[src/rtl/xaui_link_pkg.sv]
`default_nettype none
// ============================================================================
// Module   : xaui_link_pkg
// Brief    : Shared constants, state encodings and comma detect for XAUI RX.
// Revision : 1.0
// ============================================================================
package xaui_link_pkg;

  localparam int unsigned NUM_LANES      = 4;
  localparam int unsigned BYTES_PER_LANE = 2;
  localparam int unsigned LANE_W         = 8 * BYTES_PER_LANE;

  localparam logic [7:0] K28_5 = 8'hBC;

  typedef logic [2:0] port_state_t;
  localparam port_state_t PORT_RST       = 3'd0;
  localparam port_state_t PORT_WAIT_LOCK = 3'd1;
  localparam port_state_t PORT_ALIGN     = 3'd2;
  localparam port_state_t PORT_DESKEW    = 3'd3;
  localparam port_state_t PORT_UP        = 3'd4;

  typedef logic [0:0] lane_state_t;
  localparam lane_state_t LANE_LOSS = 1'b0;
  localparam lane_state_t LANE_SYNC = 1'b1;

  // A lane carries a comma when any byte is a cleanly decoded K28.5.
  function automatic logic lane_has_comma(
    input logic [LANE_W-1:0]         data,
    input logic [BYTES_PER_LANE-1:0] charisk,
    input logic [BYTES_PER_LANE-1:0] codevalid
  );
    logic hit;
    hit = 1'b0;
    for (int b = 0; b < BYTES_PER_LANE; b++) begin
      if (charisk[b] && codevalid[b] && (data[8*b +: 8] == K28_5)) begin
        hit = 1'b1;
      end
    end
    return hit;
  endfunction

endpackage
`default_nettype wire

[src/rtl/xaui_rx_link_ctrl_lane_sync.sv]
`default_nettype none
// ============================================================================
// Module   : xaui_lane_sync
// Brief    : Per-lane code-group sync state machine with bad/good hysteresis.
// Revision : 1.0
// ============================================================================
module xaui_lane_sync
  import xaui_link_pkg::*;
#(
  parameter int unsigned COMMAS_TO_SYNC = 4,
  parameter int unsigned BAD_TO_LOSE    = 4,
  parameter int unsigned GOOD_RUN       = 4
) (
  input  logic                      clk,
  input  logic                      rst_n,
  input  logic                      clear,
  input  logic [LANE_W-1:0]         data,
  input  logic [BYTES_PER_LANE-1:0] charisk,
  input  logic [BYTES_PER_LANE-1:0] codevalid,
  output logic                      lane_sync
);

  localparam int CNT_W = 8;

  lane_state_t      r_state;
  lane_state_t      w_next_state;
  logic [CNT_W-1:0] r_comma_cnt;
  logic [CNT_W-1:0] r_bad_cnt;
  logic [CNT_W-1:0] r_good_cnt;
  logic [CNT_W-1:0] w_comma_cnt_nxt;
  logic [CNT_W-1:0] w_bad_cnt_nxt;
  logic [CNT_W-1:0] w_good_cnt_nxt;
  logic             w_comma;
  logic             w_bad;

  assign w_comma = lane_has_comma(data, charisk, codevalid);
  assign w_bad   = ~&codevalid;

  always_ff @(posedge clk or negedge rst_n) begin
    if (!rst_n) begin
      r_state     <= LANE_LOSS;
      r_comma_cnt <= '0;
      r_bad_cnt   <= '0;
      r_good_cnt  <= '0;
    end else begin
      r_state     <= w_next_state;
      r_comma_cnt <= w_comma_cnt_nxt;
      r_bad_cnt   <= w_bad_cnt_nxt;
      r_good_cnt  <= w_good_cnt_nxt;
    end
  end

  always_comb begin
    w_next_state    = r_state;
    w_comma_cnt_nxt = r_comma_cnt;
    w_bad_cnt_nxt   = r_bad_cnt;
    w_good_cnt_nxt  = r_good_cnt;
    if (clear) begin
      w_next_state    = LANE_LOSS;
      w_comma_cnt_nxt = '0;
      w_bad_cnt_nxt   = '0;
      w_good_cnt_nxt  = '0;
    end else begin
      case (r_state)
        LANE_LOSS: begin
          w_bad_cnt_nxt  = '0;
          w_good_cnt_nxt = '0;
          // A corrupted cycle wins over a comma in the other byte.
          if (w_bad) begin
            w_comma_cnt_nxt = '0;
          end else if (w_comma) begin
            if (r_comma_cnt == CNT_W'(COMMAS_TO_SYNC - 1)) begin
              w_next_state    = LANE_SYNC;
              w_comma_cnt_nxt = '0;
            end else begin
              w_comma_cnt_nxt = r_comma_cnt + 1'b1;
            end
          end
        end
        LANE_SYNC: begin
          w_comma_cnt_nxt = '0;
          if (w_bad) begin
            w_good_cnt_nxt = '0;
            if (r_bad_cnt == CNT_W'(BAD_TO_LOSE - 1)) begin
              w_next_state  = LANE_LOSS;
              w_bad_cnt_nxt = '0;
            end else begin
              w_bad_cnt_nxt = r_bad_cnt + 1'b1;
            end
          end else if (r_good_cnt == CNT_W'(GOOD_RUN - 1)) begin
            w_good_cnt_nxt = '0;
            if (r_bad_cnt != '0) begin
              w_bad_cnt_nxt = r_bad_cnt - 1'b1;
            end
          end else begin
            w_good_cnt_nxt = r_good_cnt + 1'b1;
          end
        end
        default: begin
          w_next_state    = LANE_LOSS;
          w_comma_cnt_nxt = '0;
          w_bad_cnt_nxt   = '0;
          w_good_cnt_nxt  = '0;
        end
      endcase
    end
  end

  always_comb begin
    lane_sync = (r_state == LANE_SYNC);
  end

endmodule
`default_nettype wire

[src/rtl/xaui_rx_link_ctrl.sv]
`default_nettype none
// ============================================================================
// Module   : xaui_rx_link_ctrl
// Brief    : XAUI receive port bring-up: MGT reset, lane align, deskew, link.
// Revision : 1.0
// ============================================================================
module xaui_rx_link_ctrl
  import xaui_link_pkg::*;
#(
  parameter int unsigned RESET_CYCLES   = 64,
  parameter int unsigned LOCK_TIMEOUT   = 65535,
  parameter int unsigned DESKEW_TIMEOUT = 1023,
  parameter int unsigned COMMAS_TO_SYNC = 4,
  parameter int unsigned BAD_TO_LOSE    = 4,
  parameter int unsigned GOOD_RUN       = 4
) (
  input  logic                                mgt_clk,
  input  logic                                reset_n,
  input  logic [NUM_LANES*LANE_W-1:0]         mgt_rxdata,
  input  logic [NUM_LANES*BYTES_PER_LANE-1:0] mgt_rxcharisk,
  input  logic [NUM_LANES*BYTES_PER_LANE-1:0] mgt_codevalid,
  input  logic [NUM_LANES-1:0]                mgt_rxlock,
  input  logic [NUM_LANES-1:0]                mgt_syncok,
  input  logic [NUM_LANES-1:0]                mgt_rxbufferr,
  output logic [NUM_LANES-1:0]                mgt_rx_reset,
  output logic [NUM_LANES-1:0]                mgt_enable_align,
  output logic                                mgt_enchansync,
  output logic                                link_up,
  output logic [NUM_LANES-1:0]                lane_sync,
  output logic [15:0]                         reinit_count,
  output logic [15:0]                         bufferr_count
);

  localparam int TMR_W = 16;

  port_state_t          r_state;
  port_state_t          w_next_state;
  logic [TMR_W-1:0]     r_tmr;
  logic                 r_link_up;
  logic [15:0]          r_reinit_count;
  logic [15:0]          r_bufferr_count;
  logic [NUM_LANES-1:0] w_lane_sync;
  logic                 w_lane_clear;
  logic                 w_all_lock;
  logic                 w_all_sync;
  logic                 w_all_bond;
  logic                 w_any_bufferr;
  logic                 w_reinit;

  assign w_lane_clear  = (r_state == PORT_RST);
  assign w_all_lock    = &mgt_rxlock;
  assign w_all_sync    = &w_lane_sync;
  assign w_all_bond    = &mgt_syncok;
  assign w_any_bufferr = |mgt_rxbufferr;
  assign w_reinit      = (w_next_state == PORT_RST) && (r_state != PORT_RST);

  for (genvar i = 0; i < NUM_LANES; i++) begin : g_lane
    xaui_lane_sync #(
      .COMMAS_TO_SYNC (COMMAS_TO_SYNC),
      .BAD_TO_LOSE    (BAD_TO_LOSE),
      .GOOD_RUN       (GOOD_RUN)
    ) u_lane_sync (
      .clk       (mgt_clk),
      .rst_n     (reset_n),
      .clear     (w_lane_clear),
      .data      (mgt_rxdata[LANE_W*i +: LANE_W]),
      .charisk   (mgt_rxcharisk[BYTES_PER_LANE*i +: BYTES_PER_LANE]),
      .codevalid (mgt_codevalid[BYTES_PER_LANE*i +: BYTES_PER_LANE]),
      .lane_sync (w_lane_sync[i])
    );
  end

  // Timer restarts on every state change and saturates in untimed states.
  always_ff @(posedge mgt_clk or negedge reset_n) begin
    if (!reset_n) begin
      r_state   <= PORT_RST;
      r_tmr     <= '0;
      r_link_up <= 1'b0;
    end else begin
      r_state   <= w_next_state;
      r_link_up <= (r_state == PORT_UP);
      if (w_next_state != r_state) begin
        r_tmr <= '0;
      end else if (r_tmr != '1) begin
        r_tmr <= r_tmr + 1'b1;
      end
    end
  end

  // Success conditions are tested before timeouts so they win a tie.
  always_comb begin
    w_next_state = r_state;
    case (r_state)
      PORT_RST: begin
        if (r_tmr == TMR_W'(RESET_CYCLES - 1)) w_next_state = PORT_WAIT_LOCK;
      end
      PORT_WAIT_LOCK: begin
        if (w_all_lock)                             w_next_state = PORT_ALIGN;
        else if (r_tmr == TMR_W'(LOCK_TIMEOUT - 1)) w_next_state = PORT_RST;
      end
      PORT_ALIGN: begin
        if (w_all_sync) w_next_state = PORT_DESKEW;
      end
      PORT_DESKEW: begin
        if (w_all_bond && w_all_sync)                 w_next_state = PORT_UP;
        else if (!w_all_sync)                         w_next_state = PORT_ALIGN;
        else if (r_tmr == TMR_W'(DESKEW_TIMEOUT - 1)) w_next_state = PORT_RST;
      end
      PORT_UP: begin
        if (!w_all_sync || w_any_bufferr || !w_all_lock) w_next_state = PORT_RST;
      end
      default: w_next_state = PORT_RST;
    endcase
  end

  always_comb begin
    mgt_rx_reset     = '0;
    mgt_enable_align = '0;
    mgt_enchansync   = 1'b0;
    case (r_state)
      PORT_RST:    mgt_rx_reset = '1;
      PORT_ALIGN:  mgt_enable_align = '1;
      PORT_DESKEW: begin
        mgt_enable_align = '1;
        mgt_enchansync   = 1'b1;
      end
      PORT_UP:     mgt_enchansync = 1'b1;
      default:     mgt_rx_reset = '0;
    endcase
  end

  always_ff @(posedge mgt_clk or negedge reset_n) begin
    if (!reset_n) begin
      r_reinit_count  <= '0;
      r_bufferr_count <= '0;
    end else begin
      if (w_reinit && (r_reinit_count != 16'hFFFF)) begin
        r_reinit_count <= r_reinit_count + 16'd1;
      end
      if (w_any_bufferr && (r_bufferr_count != 16'hFFFF)) begin
        r_bufferr_count <= r_bufferr_count + 16'd1;
      end
    end
  end

  assign link_up       = r_link_up;
  assign lane_sync     = w_lane_sync;
  assign reinit_count  = r_reinit_count;
  assign bufferr_count = r_bufferr_count;

endmodule
`default_nettype wire
[config.mk]
export PLATFORM = asap7
export DESIGN_NAME = xaui_rx_link_ctrl
export DESIGN_NICKNAME = d
export VERILOG_FILES = /design/src/rtl/xaui_link_pkg.sv /design/src/rtl/xaui_rx_link_ctrl_lane_sync.sv /design/src/rtl/xaui_rx_link_ctrl.sv
export SDC_FILE = /design/constraint.sdc
export NUM_CORES = 1
export LEC_CHECK = 0
export BUFFER_PORTS_ARGS = -buffer_cell BUFx4_ASAP7_75t_R
export CORE_ASPECT_RATIO = 1.75
export CORE_MARGIN = 0.75
export CORE_UTILIZATION = 59
export CORNER = BC
export CTS_CLUSTER_SIZE = 14
export DETAILED_ROUTE_END_ITERATION = 12
export GPL_TIMING_DRIVEN = 0
export PLACE_DENSITY = 0.91
export RECOVER_POWER = 100
export REMOVE_ABC_BUFFERS = 1
export SETUP_SLACK_MARGIN = 20.0
export SKIP_CTS_REPAIR_TIMING = 1
export SLEW_MARGIN = 40
export SYNTH_ARGS = -nofsm -noshare
export SYNTH_HDL_FRONTEND = slang
export SYNTH_SLANG_ARGS = --single-unit
export TNS_END_PERCENT = 10
[constraint.sdc]
# times in ps, capacitances in fF
create_clock -name mgt_clk -period 360 [get_ports mgt_clk]
set_input_delay 72 -clock mgt_clk [delete_from_list [all_inputs] [get_ports mgt_clk]]
set_output_delay 72 -clock mgt_clk [all_outputs]
set_load 0.5 [all_outputs]
==> Flow_metrics.wiki, run 1 <==
{| class="wikitable"
! Metric !! Value
|-
| FFs w/ async S/R, synth || 100%
|-
| Nature of the critical path startpoint || flip-flop
|-
| Number of vias per cell || ~7
|-
| Post-Layout Cell Count || about 1400
|-
| Register bit count reported by yosys || between 150 and 200
|-
| Max Buffers Root-to-Sink || 2
|-
| Largest net degree at the start of global routing || 61
|-
| Internal power of the cells || slightly above 1 mW
|-
| WL M2 || 750 um
|-
| Sequential standard cell area || ~58 um2
|-
| Drt wl/cell || approximately 1.8 um
|-
| Minimum period implied by the final worst setup slack || ~320 ps
|-
| Cell area after technology mapping || 131 um2
|-
| Simple logic cell fraction of the synthesized area || between 20 and 30%
|-
| Top cells by area, synth || DFFASRHQNx1_ASAP7_75t_R (44%), XNOR2x2_ASAP7_75t_R (5.1%), AND3x1_ASAP7_75t_R (4.9%)
|-
| Placer Congestion || 0.566
|-
| Post-Syn Area per Cell || 0.140 um2
|-
| Number of DRC markers after the initial detailed-route iteration || 128
|-
| Remaining number of nets flagged by the antenna check after routing || 0
|-
| Synthesized-area fraction occupied by ao, oa, aoi and oai cells || between 10% and 20%
|-
| Root buffer cell || BUFx4_ASAP7_75t_R
|-
| Vias in the first global route || 9257
|-
| Unrepaired setup endpoints after global routing || false
|-
| Global route overflow || 0
|-
| Global-route wire length before repair || roughly 4.1 mm
|-
| Die extent in x || around 13 um
|-
| Number of buffers added on ports || between 100 and 150
|-
| Filler cells || approximately 1100
|-
| TritonRoute pass-1 iters || 4
|-
| Post-synthesis cell count || approximately 940
|-
| TritonCTS buffer count || 17
|-
| Pwr Total || ~1.5 mW
|-
| Total routed wirelength || around 2.5 mm
|-
| Die Outline Area || approximately 270 um2
|-
| Die H || approximately 21 um
|-
| Placed instance area || 155 um2
|-
| Clk Latency, worst-skew pair || roughly 64 ps
|-
| Arr. time, crit path || 249 ps
|-
| Power density over cell area || approximately 9100 nW/um2
|-
| H-Tree Level Count || 4
|-
| Part of the total power dissipated in combinational logic || a little over a fifth
|-
| Fraction of synthesized cell area in xor and xnor cells || 7.72%
|-
| Core ar. || roughly 220 um2
|-
| VDD IR max || approximately 5.3 mV
|-
| Relative contribution of the clock network to total power || 42.9%
|-
| Max capacitance violation total || 0
|-
| Number of ports placed on the die boundary || 140
|-
| Kind of end point of the critical path || output port
|-
| Area grow syn2layout || 21.4%
|-
| Most frequently used cell type in the post-synthesis netlist || DFFASRHQNx1_ASAP7_75t_R
|-
| Final total negative setup slack || 0 ps
|-
| Final layout net count || roughly 1300
|-
| Number of endpoints with negative hold slack in the final report || 0
|-
| Ratio of final minimum period to clock period || 89.2%
|-
| Type of the most critical hold path || primary input to async pin
|-
| Total leakage power || ~86 nW
|-
| Number of distinct library cells after synthesis || 36
|-
| Wire length on M3 || between 1 and 1.5 mm
|-
| Register clock-pin slew on the reported worst setup and hold paths || around 11 ps
|-
| Detail Placement HPWL || about 1.9 mm
|-
| Setup Skew || roughly 5 ps
|-
| CP max FO || 17
|-
| Number of diodes added for antenna fixing || 0
|-
| Transition time at the pin with the least slew margin || 206 ps
|-
| Upper clock frequency limit || 3110 MHz
|-
| Result of the run || completed
|-
| Total routing resource utilization after global routing || between 10% and 20%
|-
| CTS tree || built
|-
| Synth warnings || 1
|-
| WS Path Type || flip-flop to output port
|-
| Final Slew Violations || 0
|-
| Sequential share of power || 35.7%
|-
| Area share of the largest cell type after synthesis || 43.8%
|-
| Post-route cell area || 160 um2
|-
| Cell Count Post-Placement || roughly 1300
|-
| Synth area leader || DFFASRHQNx1_ASAP7_75t_R
|-
| Initial core utilization || roughly three fifths
|-
| CP Data Required Time || 288 ps
|-
| Final core occ || 73.1%
|-
| Main combinational cell family by area after synthesis || simple AND/OR/NAND/NOR gates
|-
| Post-synthesis adder-cell area fraction || 0%
|-
| Site row count || 72
|-
| Footprint of the multi-input gates || approximately 67 um2
|-
| Wire length on M4 || ~270 um
|-
| Number of clock sinks seen by CTS || about 150
|-
| Via count of the routed design || around 9600
|-
| Rel. slew slack || 35.7%
|-
| Switch Pwr || 431 uW
|-
| Share of total power consumed by net switching || about 30%
|-
| Primary FF master, synth || DFFASRHQNx1_ASAP7_75t_R
|-
| Sequential cell area fraction in the yosys report || 43.8%
|-
| Share of layout cells above drive strength 1 || between 30% and 40%
|-
| Count of endpoints failing setup in the final report || 0
|-
| Number of remaining DRC errors || 0
|-
| Synth cell count leaders || DFFASRHQNx1_ASAP7_75t_R (152), INVx1_ASAP7_75t_R (104), AND3x1_ASAP7_75t_R (74)
|}
==> power by group through the flow <==
| stage | Sequential [mW] | Combinational [mW] | Clock (mW) |
|---|---|---|---|
| 6_report | 0.519 | 0.311 | 0.623 |
| 5_1_grt | 0.522 | 0.324 | 0.646 |
| 4_1_cts | 0.518 | 0.313 | 0.627 |
| 3_5_place_dp | 0.525 | 0.313 | 0 |
| 3_3_place_gp | 0.526 | 0.303 | 0 |
| 2_1_floorplan | 0.517 | 0.204 | 0 |
==> flip-flops by register name, summed over array words and instances (netlist names) <==
name,flops
bufferr_count,16
g_lane.u_lane_sync.lane_sync,4
g_lane.u_lane_sync.r_bad_cnt,32
g_lane.u_lane_sync.r_comma_cnt,32
g_lane.u_lane_sync.r_good_cnt,32
link_up,1
r_state,3
r_tmr,16
reinit_count,16
==> stage by stage <==
step                      hold WS [ps]  worst slack [ps]
final                             36.9              38.8
after detailed placement          39.7              32.5
after floorplan                   37.9              79.0
after global routing              36.3              24.6
after global placement            39.3              35.6
after CTS                         17.6              12.5
==> metal layers <==
metal  vias to the layer above  share of wire [%]  global-route usage (%)
M4                          79                 11                    4.06
M7                           -                  0                       0
M1                        3646                  -                       -
M3                         593                 56                    25.3
M5                           0                2.9                    3.38
M6                           0                  0                       0
M2                        5302                 30                    21.8
==> critical path, stage by stage (launching register included) <==
cell                     delay (ps)
DFFASRHQNx1_ASAP7_75t_R          62
NAND3x2_ASAP7_75t_R              43
INVx1_ASAP7_75t_R                42
BUFx4_ASAP7_75t_R                33
==> kinds of logic after synthesis <==
kind of cell | after synthesis
compound gates | 169
other cells | 1
xor+xnor | 63
simple gates | 416
buf+inv | 135
flops | 152
==> layout by cell type (no fill, tap or decap), drive strengths merged <==
cell       synthesis  layout
AND2              68      68
AND3              74      74
AND4              44      44
AND5              10      10
AO21              48      48
AO211              1       1
AO22               2       2
AO31               2       2
AO32               5       5
AOI21             12      12
AOI211             1       1
AOI22              3       3
BUF               31     169
DFFASRHQN        152     152
INV              104     108
NAND2             41      41
NAND3              2       2
NOR2              37      37
NOR3               1       1
OA21              38      38
OA211              8       8
OA22               1       1
OAI21             47      47
OAI22              1       1
OR2               25      25
OR3               73      73
OR4               28      28
OR5               13      13
TIEHI              1     152
XNOR2             45      45
XOR2              18      18
==> layout make-up <==
| cell class | count | area share, % |
|---|---|---|
| multi-input combinational | 648 | 42.0 |
| sequential | 152 | 36.1 |
| timing repair buffer | 141 | 8.96 |
| tie | 152 | 4.17 |
| clock buffer | 28 | 3.11 |
| inverter | 104 | 2.85 |
| tap | 144 | 2.63 |
| clock inverter | 4 | 0.219 |
==> worst paths after layout <==
check	start	endpoint	slack (ps)	cells past startpoint
setup / recovery	r_state[2]	mgt_rx_reset[2]	39	3
max in group asynchronous	reset_n	g_lane[1].u_lane_sync.r_comma_cnt[5]	175	2
hold / removal	reset_n	r_tmr[15]	37	1
setup reg to reg	g_lane[1].u_lane_sync.lane_sync	reinit_count[3]	47	7
hold reg to reg	reinit_count[15]	reinit_count[15]	40	1
min in group mgt_clk	mgt_codevalid[3]	g_lane[1].u_lane_sync.lane_sync	39	4
Power figures use the tool's default switching activity.
==> inputs of run 2 (changes only) <==
==> constraint.sdc (replaced) <==
# times in ps, capacitances in fF
create_clock -name mgt_clk -period 360 [get_ports mgt_clk]
set_input_delay 18 -clock mgt_clk [delete_from_list [all_inputs] [get_ports mgt_clk]]
set_output_delay 18 -clock mgt_clk [all_outputs]
set_load 0.5 [all_outputs]
==> run 2 against run 1 <==
Net effect:
- final cell count is 0.80% higher
- critical endpoint is now reinit_count[3]
- sequential share of layout area shrank 0.19 points
- via count rose by 1.3%
- clock power about the same
- setup slack improved by 5.1 ps
- critical path type is now flip-flop to flip-flop
==> Flow_metrics.wiki, run 2 (synthesized netlist as in run 1, its figures left out) <==
{| class="wikitable"
! Metric !! Value
|-
| Result of the run || completed
|-
| Number of clock sinks seen by CTS || 152 (unchanged)
|-
| WS Path Type || flip-flop to flip-flop
|-
| Clk Latency, worst-skew pair || 64 ps (about the same)
|-
| Placer Congestion || 0.566 (unchanged)
|-
| Total routing resource utilization after global routing || 11.2% (unchanged)
|-
| Registers with the highest flip-flop counts || g_lane.u_lane_sync.r_bad_cnt x32, g_lane.u_lane_sync.r_comma_cnt x32, g_lane.u_lane_sync.r_good_cnt x32
|-
| Count of endpoints failing setup in the final report || 0 (unchanged)
|-
| Detail Placement HPWL || 1.86 mm (unchanged)
|-
| Largest net degree at the start of global routing || 61 (unchanged)
|-
| Setup Skew || 4.96 ps (+0.0996 ps)
|-
| Share of layout cells above drive strength 1 || 31.4% (+0.61 points)
|-
| Arr. time, crit path || 365 ps (+116 ps)
|-
| Placed instance area || 155 um2 (unchanged)
|-
| CP Data Required Time || 409 ps (+121 ps)
|-
| RR Endpoint || reinit_count[3]
|-
| Root buffer cell || BUFx4_ASAP7_75t_R
|-
| Critical hold path startpoint || mgt_rxdata[23]
|-
| VDD IR max || 5.31 mV (about the same)
|-
| Nature of the critical path startpoint || flip-flop
|-
| Global route overflow || 0 (unchanged)
|-
| Global-route wire length before repair || 4.06 mm (unchanged)
|-
| Total routed wirelength || 2.48 mm (+0.36%)
|-
| Unrepaired setup endpoints after global routing || false
|-
| Final layout net count || 1321 (+0.84%)
|-
| Number of endpoints with negative hold slack in the final report || 0 (unchanged)
|-
| Final total negative setup slack || 0 ps (unchanged)
|-
| Final Slew Violations || 0 (unchanged)
|-
| Number of ports placed on the die boundary || 140 (unchanged)
|-
| Number of buffers added on ports || 139 (unchanged)
|-
| Drt wl/cell || 1.79 um (-0.43%)
|-
| Initial core utilization || 60.2% (unchanged)
|-
| Number of vias per cell || 7.04 (+0.46%)
|-
| Final critical-path setup slack || 43.9 ps (+5.07 ps)
|-
| Core ar. || 218 um2 (unchanged)
|-
| R2r setup slk || 44 ps (-3 ps)
|-
| Total leakage power || 86.8 nW (+0.66%)
|-
| Transition time at the pin with the least slew margin || 208 ps (+2.26 ps)
|-
| Via count of the routed design || 9742 (+1.3%)
|-
| TritonCTS buffer count || 17 (unchanged)
|-
| Rel. slew slack || 35.0% (-0.71 points)
|-
| Site row count || 72 (unchanged)
|-
| Upper clock frequency limit || 3160 MHz (+1.6%)
|-
| Die Outline Area || 271 um2 (unchanged)
|-
| Ratio of final minimum period to clock period || 87.8% (-1.4 points)
|-
| Remaining number of nets flagged by the antenna check after routing || 0 (unchanged)
|-
| Vias in the first global route || 9257 (unchanged)
|-
| Area grow syn2layout || 22.1%
|-
| CP max FO || 16 (-1)
|-
| Number of DRC markers after the initial detailed-route iteration || 200 (+56%)
|-
| Die H || 21.2 um (unchanged)
|-
| Hold worst-path end || g_lane[1].u_lane_sync.r_comma_cnt[1]
|-
| H-Tree Level Count || 4 (unchanged)
|-
| Number of diodes added for antenna fixing || 0 (unchanged)
|-
| Type of the most critical hold path || primary input to flip-flop
|-
| Hold depth || 5
|-
| RR Startpoint || g_lane[1].u_lane_sync.lane_sync
|-
| Most used cells in the layout excluding fill and tap cells || DFFASRHQNx1_ASAP7_75t_R (152), TIEHIx1_ASAP7_75t_R (152), BUFx4_ASAP7_75t_R (140)
|-
| Power density over cell area || 9070 nW/um2 (-0.34%)
|-
| Setup WS pre-CTS || 32.5 ps (unchanged)
|-
| CTS tree || built
|-
| Worst-case reg-to-reg path depth || 7 (unchanged)
|-
| Kind of end point of the critical path || flip-flop
|-
| Max capacitance violation total || 0 (unchanged)
|-
| Post-route cell area || 160 um2 (+0.52%)
|-
| Number of remaining DRC errors || 0 (unchanged)
|-
| Max Buffers Root-to-Sink || 2 (unchanged)
|-
| Die extent in x || 12.8 um (unchanged)
|-
| Register clock-pin slew on the reported worst setup and hold paths || 12 ps (about the same)
|-
| TritonRoute pass-1 iters || 4 (unchanged)
|-
| Minimum period implied by the final worst setup slack || 316 ps (-5.07 ps)
|}
## run 2: cell count changes in the layout (fill, tap and decap cells not counted)
cell	delta
BUFx2_ASAP7_75t_R	+10
BUFx4_ASAP7_75t_R	+1
## run 2: per-layer routing
| layer | vias up | wire length (um) | global-route usage (%) |
|---|---|---|---|
| M7 | - | 0 | 0 |
| M6 | 0 | 2 | 0 |
| M5 | 2 | 72 | 3.38 |
| M4 | 86 | 279 | 4.06 |
| M3 | 657 | 1380 | 25.3 |
| M2 | 5330 | 744 | 21.8 |
| M1 | 3667 | - | - |
## run 2: how the worst max path moves through the flow
stage,startpoint,slack [ps],depth (start not counted),to
6_report,g_lane[1].u_lane_sync.lane_sync,44,7,reinit_count[3]
5_1_grt,r_state[2],41,8,g_lane[1].u_lane_sync.r_bad_cnt[6]
4_1_cts,r_state[2],30,8,g_lane[1].u_lane_sync.r_bad_cnt[6]
3_5_place_dp,r_state[2],32,8,g_lane[1].u_lane_sync.r_bad_cnt[6]
3_3_place_gp,r_state[2],36,8,g_lane[1].u_lane_sync.r_bad_cnt[6]
2_1_floorplan,r_state[2],79,8,g_lane[1].u_lane_sync.r_bad_cnt[6]
## run 2: worst max-delay path, cell delays in order (launching register included)
cell and delay (ps):
DFFASRHQNx1_ASAP7_75t_R 56, OR4x1_ASAP7_75t_R 38, OR3x1_ASAP7_75t_R 23, OA211x2_ASAP7_75t_R 33, OA21x2_ASAP7_75t_R 20, OR4x1_ASAP7_75t_R 58
OR5x1_ASAP7_75t_R 42, XNOR2x2_ASAP7_75t_R 22
## run 2: power breakdown
group / total [mW] / internal, mW / leakage [nW] / switching [mW]
sequential: 0.519 / 0.455 / 15.7 / 0.0640
combinational: 0.314 / 0.189 / 66.3 / 0.125
clock: 0.622 / 0.380 / 4.83 / 0.243
total: 1.46 / 1.02 / 86.8 / 0.431
## run 2: layout make-up
type	count	area, um2
multi-input combinational	648	67.0
tap	144	4.20
clock inverter	4	0.350
sequential	152	57.6
timing repair buffer	152	15.1
tie	152	6.65
fill	1061	57.9
inverter	104	4.55
clock buffer	28	4.96
## run 2: metrics by stage
stage	hold WS [ps]	power, mW	instances	utilization, %
6_report	3.32	1.46	1384	73.5
5_1_grt	0.644	1.49	1384	73.5
4_1_cts	-36.4	1.46	1373	73.3
3_5_place_dp	30.6	0.838	1341	70.9
3_3_place_gp	39.3	0.829	1339	70.6
2_1_floorplan	1.10	0.721	1056	-
==> inputs of run 3 (changes only) <==
==> constraint.sdc (replaced) <==
# times in ps, capacitances in fF
create_clock -name mgt_clk -period 360 [get_ports mgt_clk]
set_input_delay 36 -clock mgt_clk [delete_from_list [all_inputs] [get_ports mgt_clk]]
set_output_delay 36 -clock mgt_clk [all_outputs]
set_load 0.5 [all_outputs]
==> run 3 against run 2 <==
Net effect:
- via count down 0.55%
- sequential power about the same
- hold slack worse by 0.41 ps
- final cell count down 0.51%
- clock power about the same
- count of clock-buffer cells in the layout unchanged
- setup slack better by 3.8 ps
- global-route usage unchanged
- maximum frequency up 1.2%
- first-iteration DRC count down 8.5%
- critical path depth unchanged
==> Flow_metrics.wiki, run 3 (synthesized netlist as in run 1, its figures left out) <==
{| class="wikitable"
! Metric !! Value
|-
| Result of the run || completed
|-
| Max capacitance violation total || 0 (unchanged)
|-
| TritonCTS buffer count || 17 (unchanged)
|-
| R2r setup slk || 48 ps (+4 ps)
|-
| Initial core utilization || 60.2% (unchanged)
|-
| Die extent in x || 12.8 um (unchanged)
|-
| Registers with the highest flip-flop counts || g_lane.u_lane_sync.r_bad_cnt x32, g_lane.u_lane_sync.r_comma_cnt x32, g_lane.u_lane_sync.r_good_cnt x32
|-
| Slowest library cell on the worst path || OR4x1_ASAP7_75t_R
|-
| Kind of end point of the critical path || flip-flop
|-
| Final Slew Violations || 0 (unchanged)
|-
| Buf+Inv Stages, Crit Path || 0 (unchanged)
|-
| Sequential share of power || 35.7% (about the same)
|-
| Final total negative setup slack || 0 ps (unchanged)
|-
| Unrepaired setup endpoints after global routing || false
|-
| Share of layout cells above drive strength 1 || 31.0% (-0.39 points)
|-
| H-Tree Level Count || 4 (unchanged)
|-
| Remaining number of nets flagged by the antenna check after routing || 0 (unchanged)
|-
| Relative contribution of the clock network to total power || 42.9% (about the same)
|-
| VDD IR max || 5.31 mV (-0.11%)
|-
| Drt wl/cell || 1.80 um (+0.59%)
|-
| Total routed wirelength || 2.49 mm (about the same)
|-
| Global-route wire length before repair || 4.06 mm (unchanged)
|-
| Most used cell along the critical path || OR4x1_ASAP7_75t_R
|-
| Number of ports placed on the die boundary || 140 (unchanged)
|-
| Number of diodes added for antenna fixing || 0 (unchanged)
|-
| Transition time at the pin with the least slew margin || 204 ps (-3.41 ps)
|-
| Area grow syn2layout || 21.7%
|-
| Cell Count Post-Placement || 1341 (unchanged)
|-
| Arr. time, crit path || 361 ps (-3 ps)
|-
| Internal power of the cells || 1.02 mW (-0.12%)
|-
| WS Path Type || flip-flop to flip-flop
|-
| WL M2 || 743 um (-0.13%)
|-
| Most used cells in the layout excluding fill and tap cells || DFFASRHQNx1_ASAP7_75t_R (152), TIEHIx1_ASAP7_75t_R (152), BUFx4_ASAP7_75t_R (139)
|-
| Part of the total power dissipated in combinational logic || 21.5% (about the same)
|-
| Sequential standard cell area || 57.6 um2 (unchanged)
|-
| Post-Layout Cell Count || 1377 (-0.51%)
|-
| Number of buffers added on ports || 139 (unchanged)
|-
| Largest net degree at the start of global routing || 61 (unchanged)
|-
| Die Outline Area || 271 um2 (unchanged)
|-
| Via count of the routed design || 9688 (-0.55%)
|-
| Vias in the first global route || 9257 (unchanged)
|-
| Filler cells || 1066 (+0.47%)
|-
| CP max FO || 16 (unchanged)
|-
| Site row count || 72 (unchanged)
|-
| Top routing layer in use || M5
|-
| Total leakage power || 86.4 nW (-0.46%)
|-
| Wire length on M3 || 1.39 mm (+0.36%)
|-
| Setup Skew || 5.67 ps (+0.708 ps)
|-
| Footprint of the multi-input gates || 67.0 um2 (unchanged)
|-
| Die H || 21.2 um (unchanged)
|-
| Number of vias per cell || 7.04 (about the same)
|-
| Switch Pwr || 431 uW (about the same)
|-
| Cell-by-cell trace of the critical path || OR4x1, OR3x1, OA211x2, OA21x2, OR4x1, OR5x1, XNOR2x2
|-
| Minimum period implied by the final worst setup slack || 312 ps (-3.83 ps)
|-
| Final layout net count || 1314 (-0.53%)
|-
| Number of remaining DRC errors || 0 (unchanged)
|-
| Detail Placement HPWL || 1.86 mm (unchanged)
|-
| Clk Latency, worst-skew pair || 65 ps (about the same)
|-
| Nature of the critical path startpoint || flip-flop
|-
| Hold slack final || 2.91 ps (-0.408 ps)
|-
| Wire length on M4 || 281 um (+0.72%)
|-
| TritonRoute pass-1 iters || 4 (unchanged)
|-
| Share of total power consumed by net switching || 29.6% (about the same)
|-
| Pwr Total || 1.45 mW (about the same)
|-
| Max Buffers Root-to-Sink || 2 (unchanged)
|-
| Placer Congestion || 0.566 (unchanged)
|-
| Root buffer cell || BUFx4_ASAP7_75t_R
|-
| Upper clock frequency limit || 3200 MHz (+1.2%)
|-
| Number of clock sinks seen by CTS || 152 (unchanged)
|-
| Rel. slew slack || 36.1% (+1.1 points)
|-
| Count of endpoints failing setup in the final report || 0 (unchanged)
|-
| Delay of the slowest cell on the worst path || 60 ps (about the same)
|-
| Number of endpoints with negative hold slack in the final report || 0 (unchanged)
|-
| Register clock-pin slew on the reported worst setup and hold paths || 12 ps (about the same)
|-
| Core ar. || 218 um2 (unchanged)
|-
| Total routing resource utilization after global routing || 11.2% (unchanged)
|-
| Global route overflow || 0 (unchanged)
|-
| Dominant delay contributor by cell family on the critical path || simple AND/OR/NAND/NOR gates
|-
| CTS tree || built
|-
| Power density over cell area || 9090 nW/um2 (+0.24%)
|-
| CP Data Required Time || 409 ps (about the same)
|-
| Ratio of final minimum period to clock period || 86.7% (-1.1 points)
|-
| Number of DRC markers after the initial detailed-route iteration || 183 (-8.5%)
|-
| Type of the most critical hold path || primary input to async pin
|}
run 3: cell count changes in the layout (fill, tap and decap cells not counted), sizes merged:
cell | before | now
BUF | 180 | 173
run 3: metal layers:
layer,vias up,track usage (%)
M5,0,3.38
M7,-,0
M4,79,4.06
M6,0,0
M2,5318,21.8
M1,3654,-
M3,637,25.3
run 3: path summary, 6_finish.rpt:
check,from,end,depth (start not counted)
setup / recovery,g_lane[1].u_lane_sync.lane_sync,reinit_count[3],7
hold / removal,reset_n,g_lane[2].u_lane_sync.r_comma_cnt[4],4
setup reg to reg,g_lane[1].u_lane_sync.lane_sync,reinit_count[3],7
hold reg to reg,reinit_count[15],reinit_count[15],1
max in group asynchronous,reset_n,g_lane[1].u_lane_sync.r_comma_cnt[5],5
min in group mgt_clk,mgt_codevalid[3],g_lane[1].u_lane_sync.lane_sync,4
run 3: tightest hold or removal path: stages:
cell	delay [ps]
BUFx2_ASAP7_75t_R	10
BUFx2_ASAP7_75t_R	11
BUFx2_ASAP7_75t_R	11
BUFx2_ASAP7_75t_R	16
run 3: power groups by stage:
stage | logic [mW] | clock network [mW] | registers [mW]
3_3_place_gp | 0.303 | 0 | 0.526
3_5_place_dp | 0.313 | 0 | 0.525
4_1_cts | 0.313 | 0.627 | 0.518
5_1_grt | 0.325 | 0.646 | 0.522
2_1_floorplan | 0.204 | 0 | 0.517
6_report | 0.312 | 0.623 | 0.519
run 3: layout make-up:
cell class                 instances  share of cell area [%]
inverter                         104                    2.85
multi-input combinational        648                    41.9
timing repair buffer             145                    9.13
clock inverter                     4                   0.219
sequential                       152                    36.0
tie                              152                    4.16
clock buffer                      28                    3.10
tap                              144                    2.63
run 3: through the flow:
stage                     utilization [%]  worst slack, ps  cell area [um2]
final                                73.2             47.7              160
after global placement               70.6             35.6              154
after floorplan                         -             79.0              136
after global routing                 73.2             40.4              160
after CTS                            73.3             29.5              160
after detailed placement             70.9             32.5              155
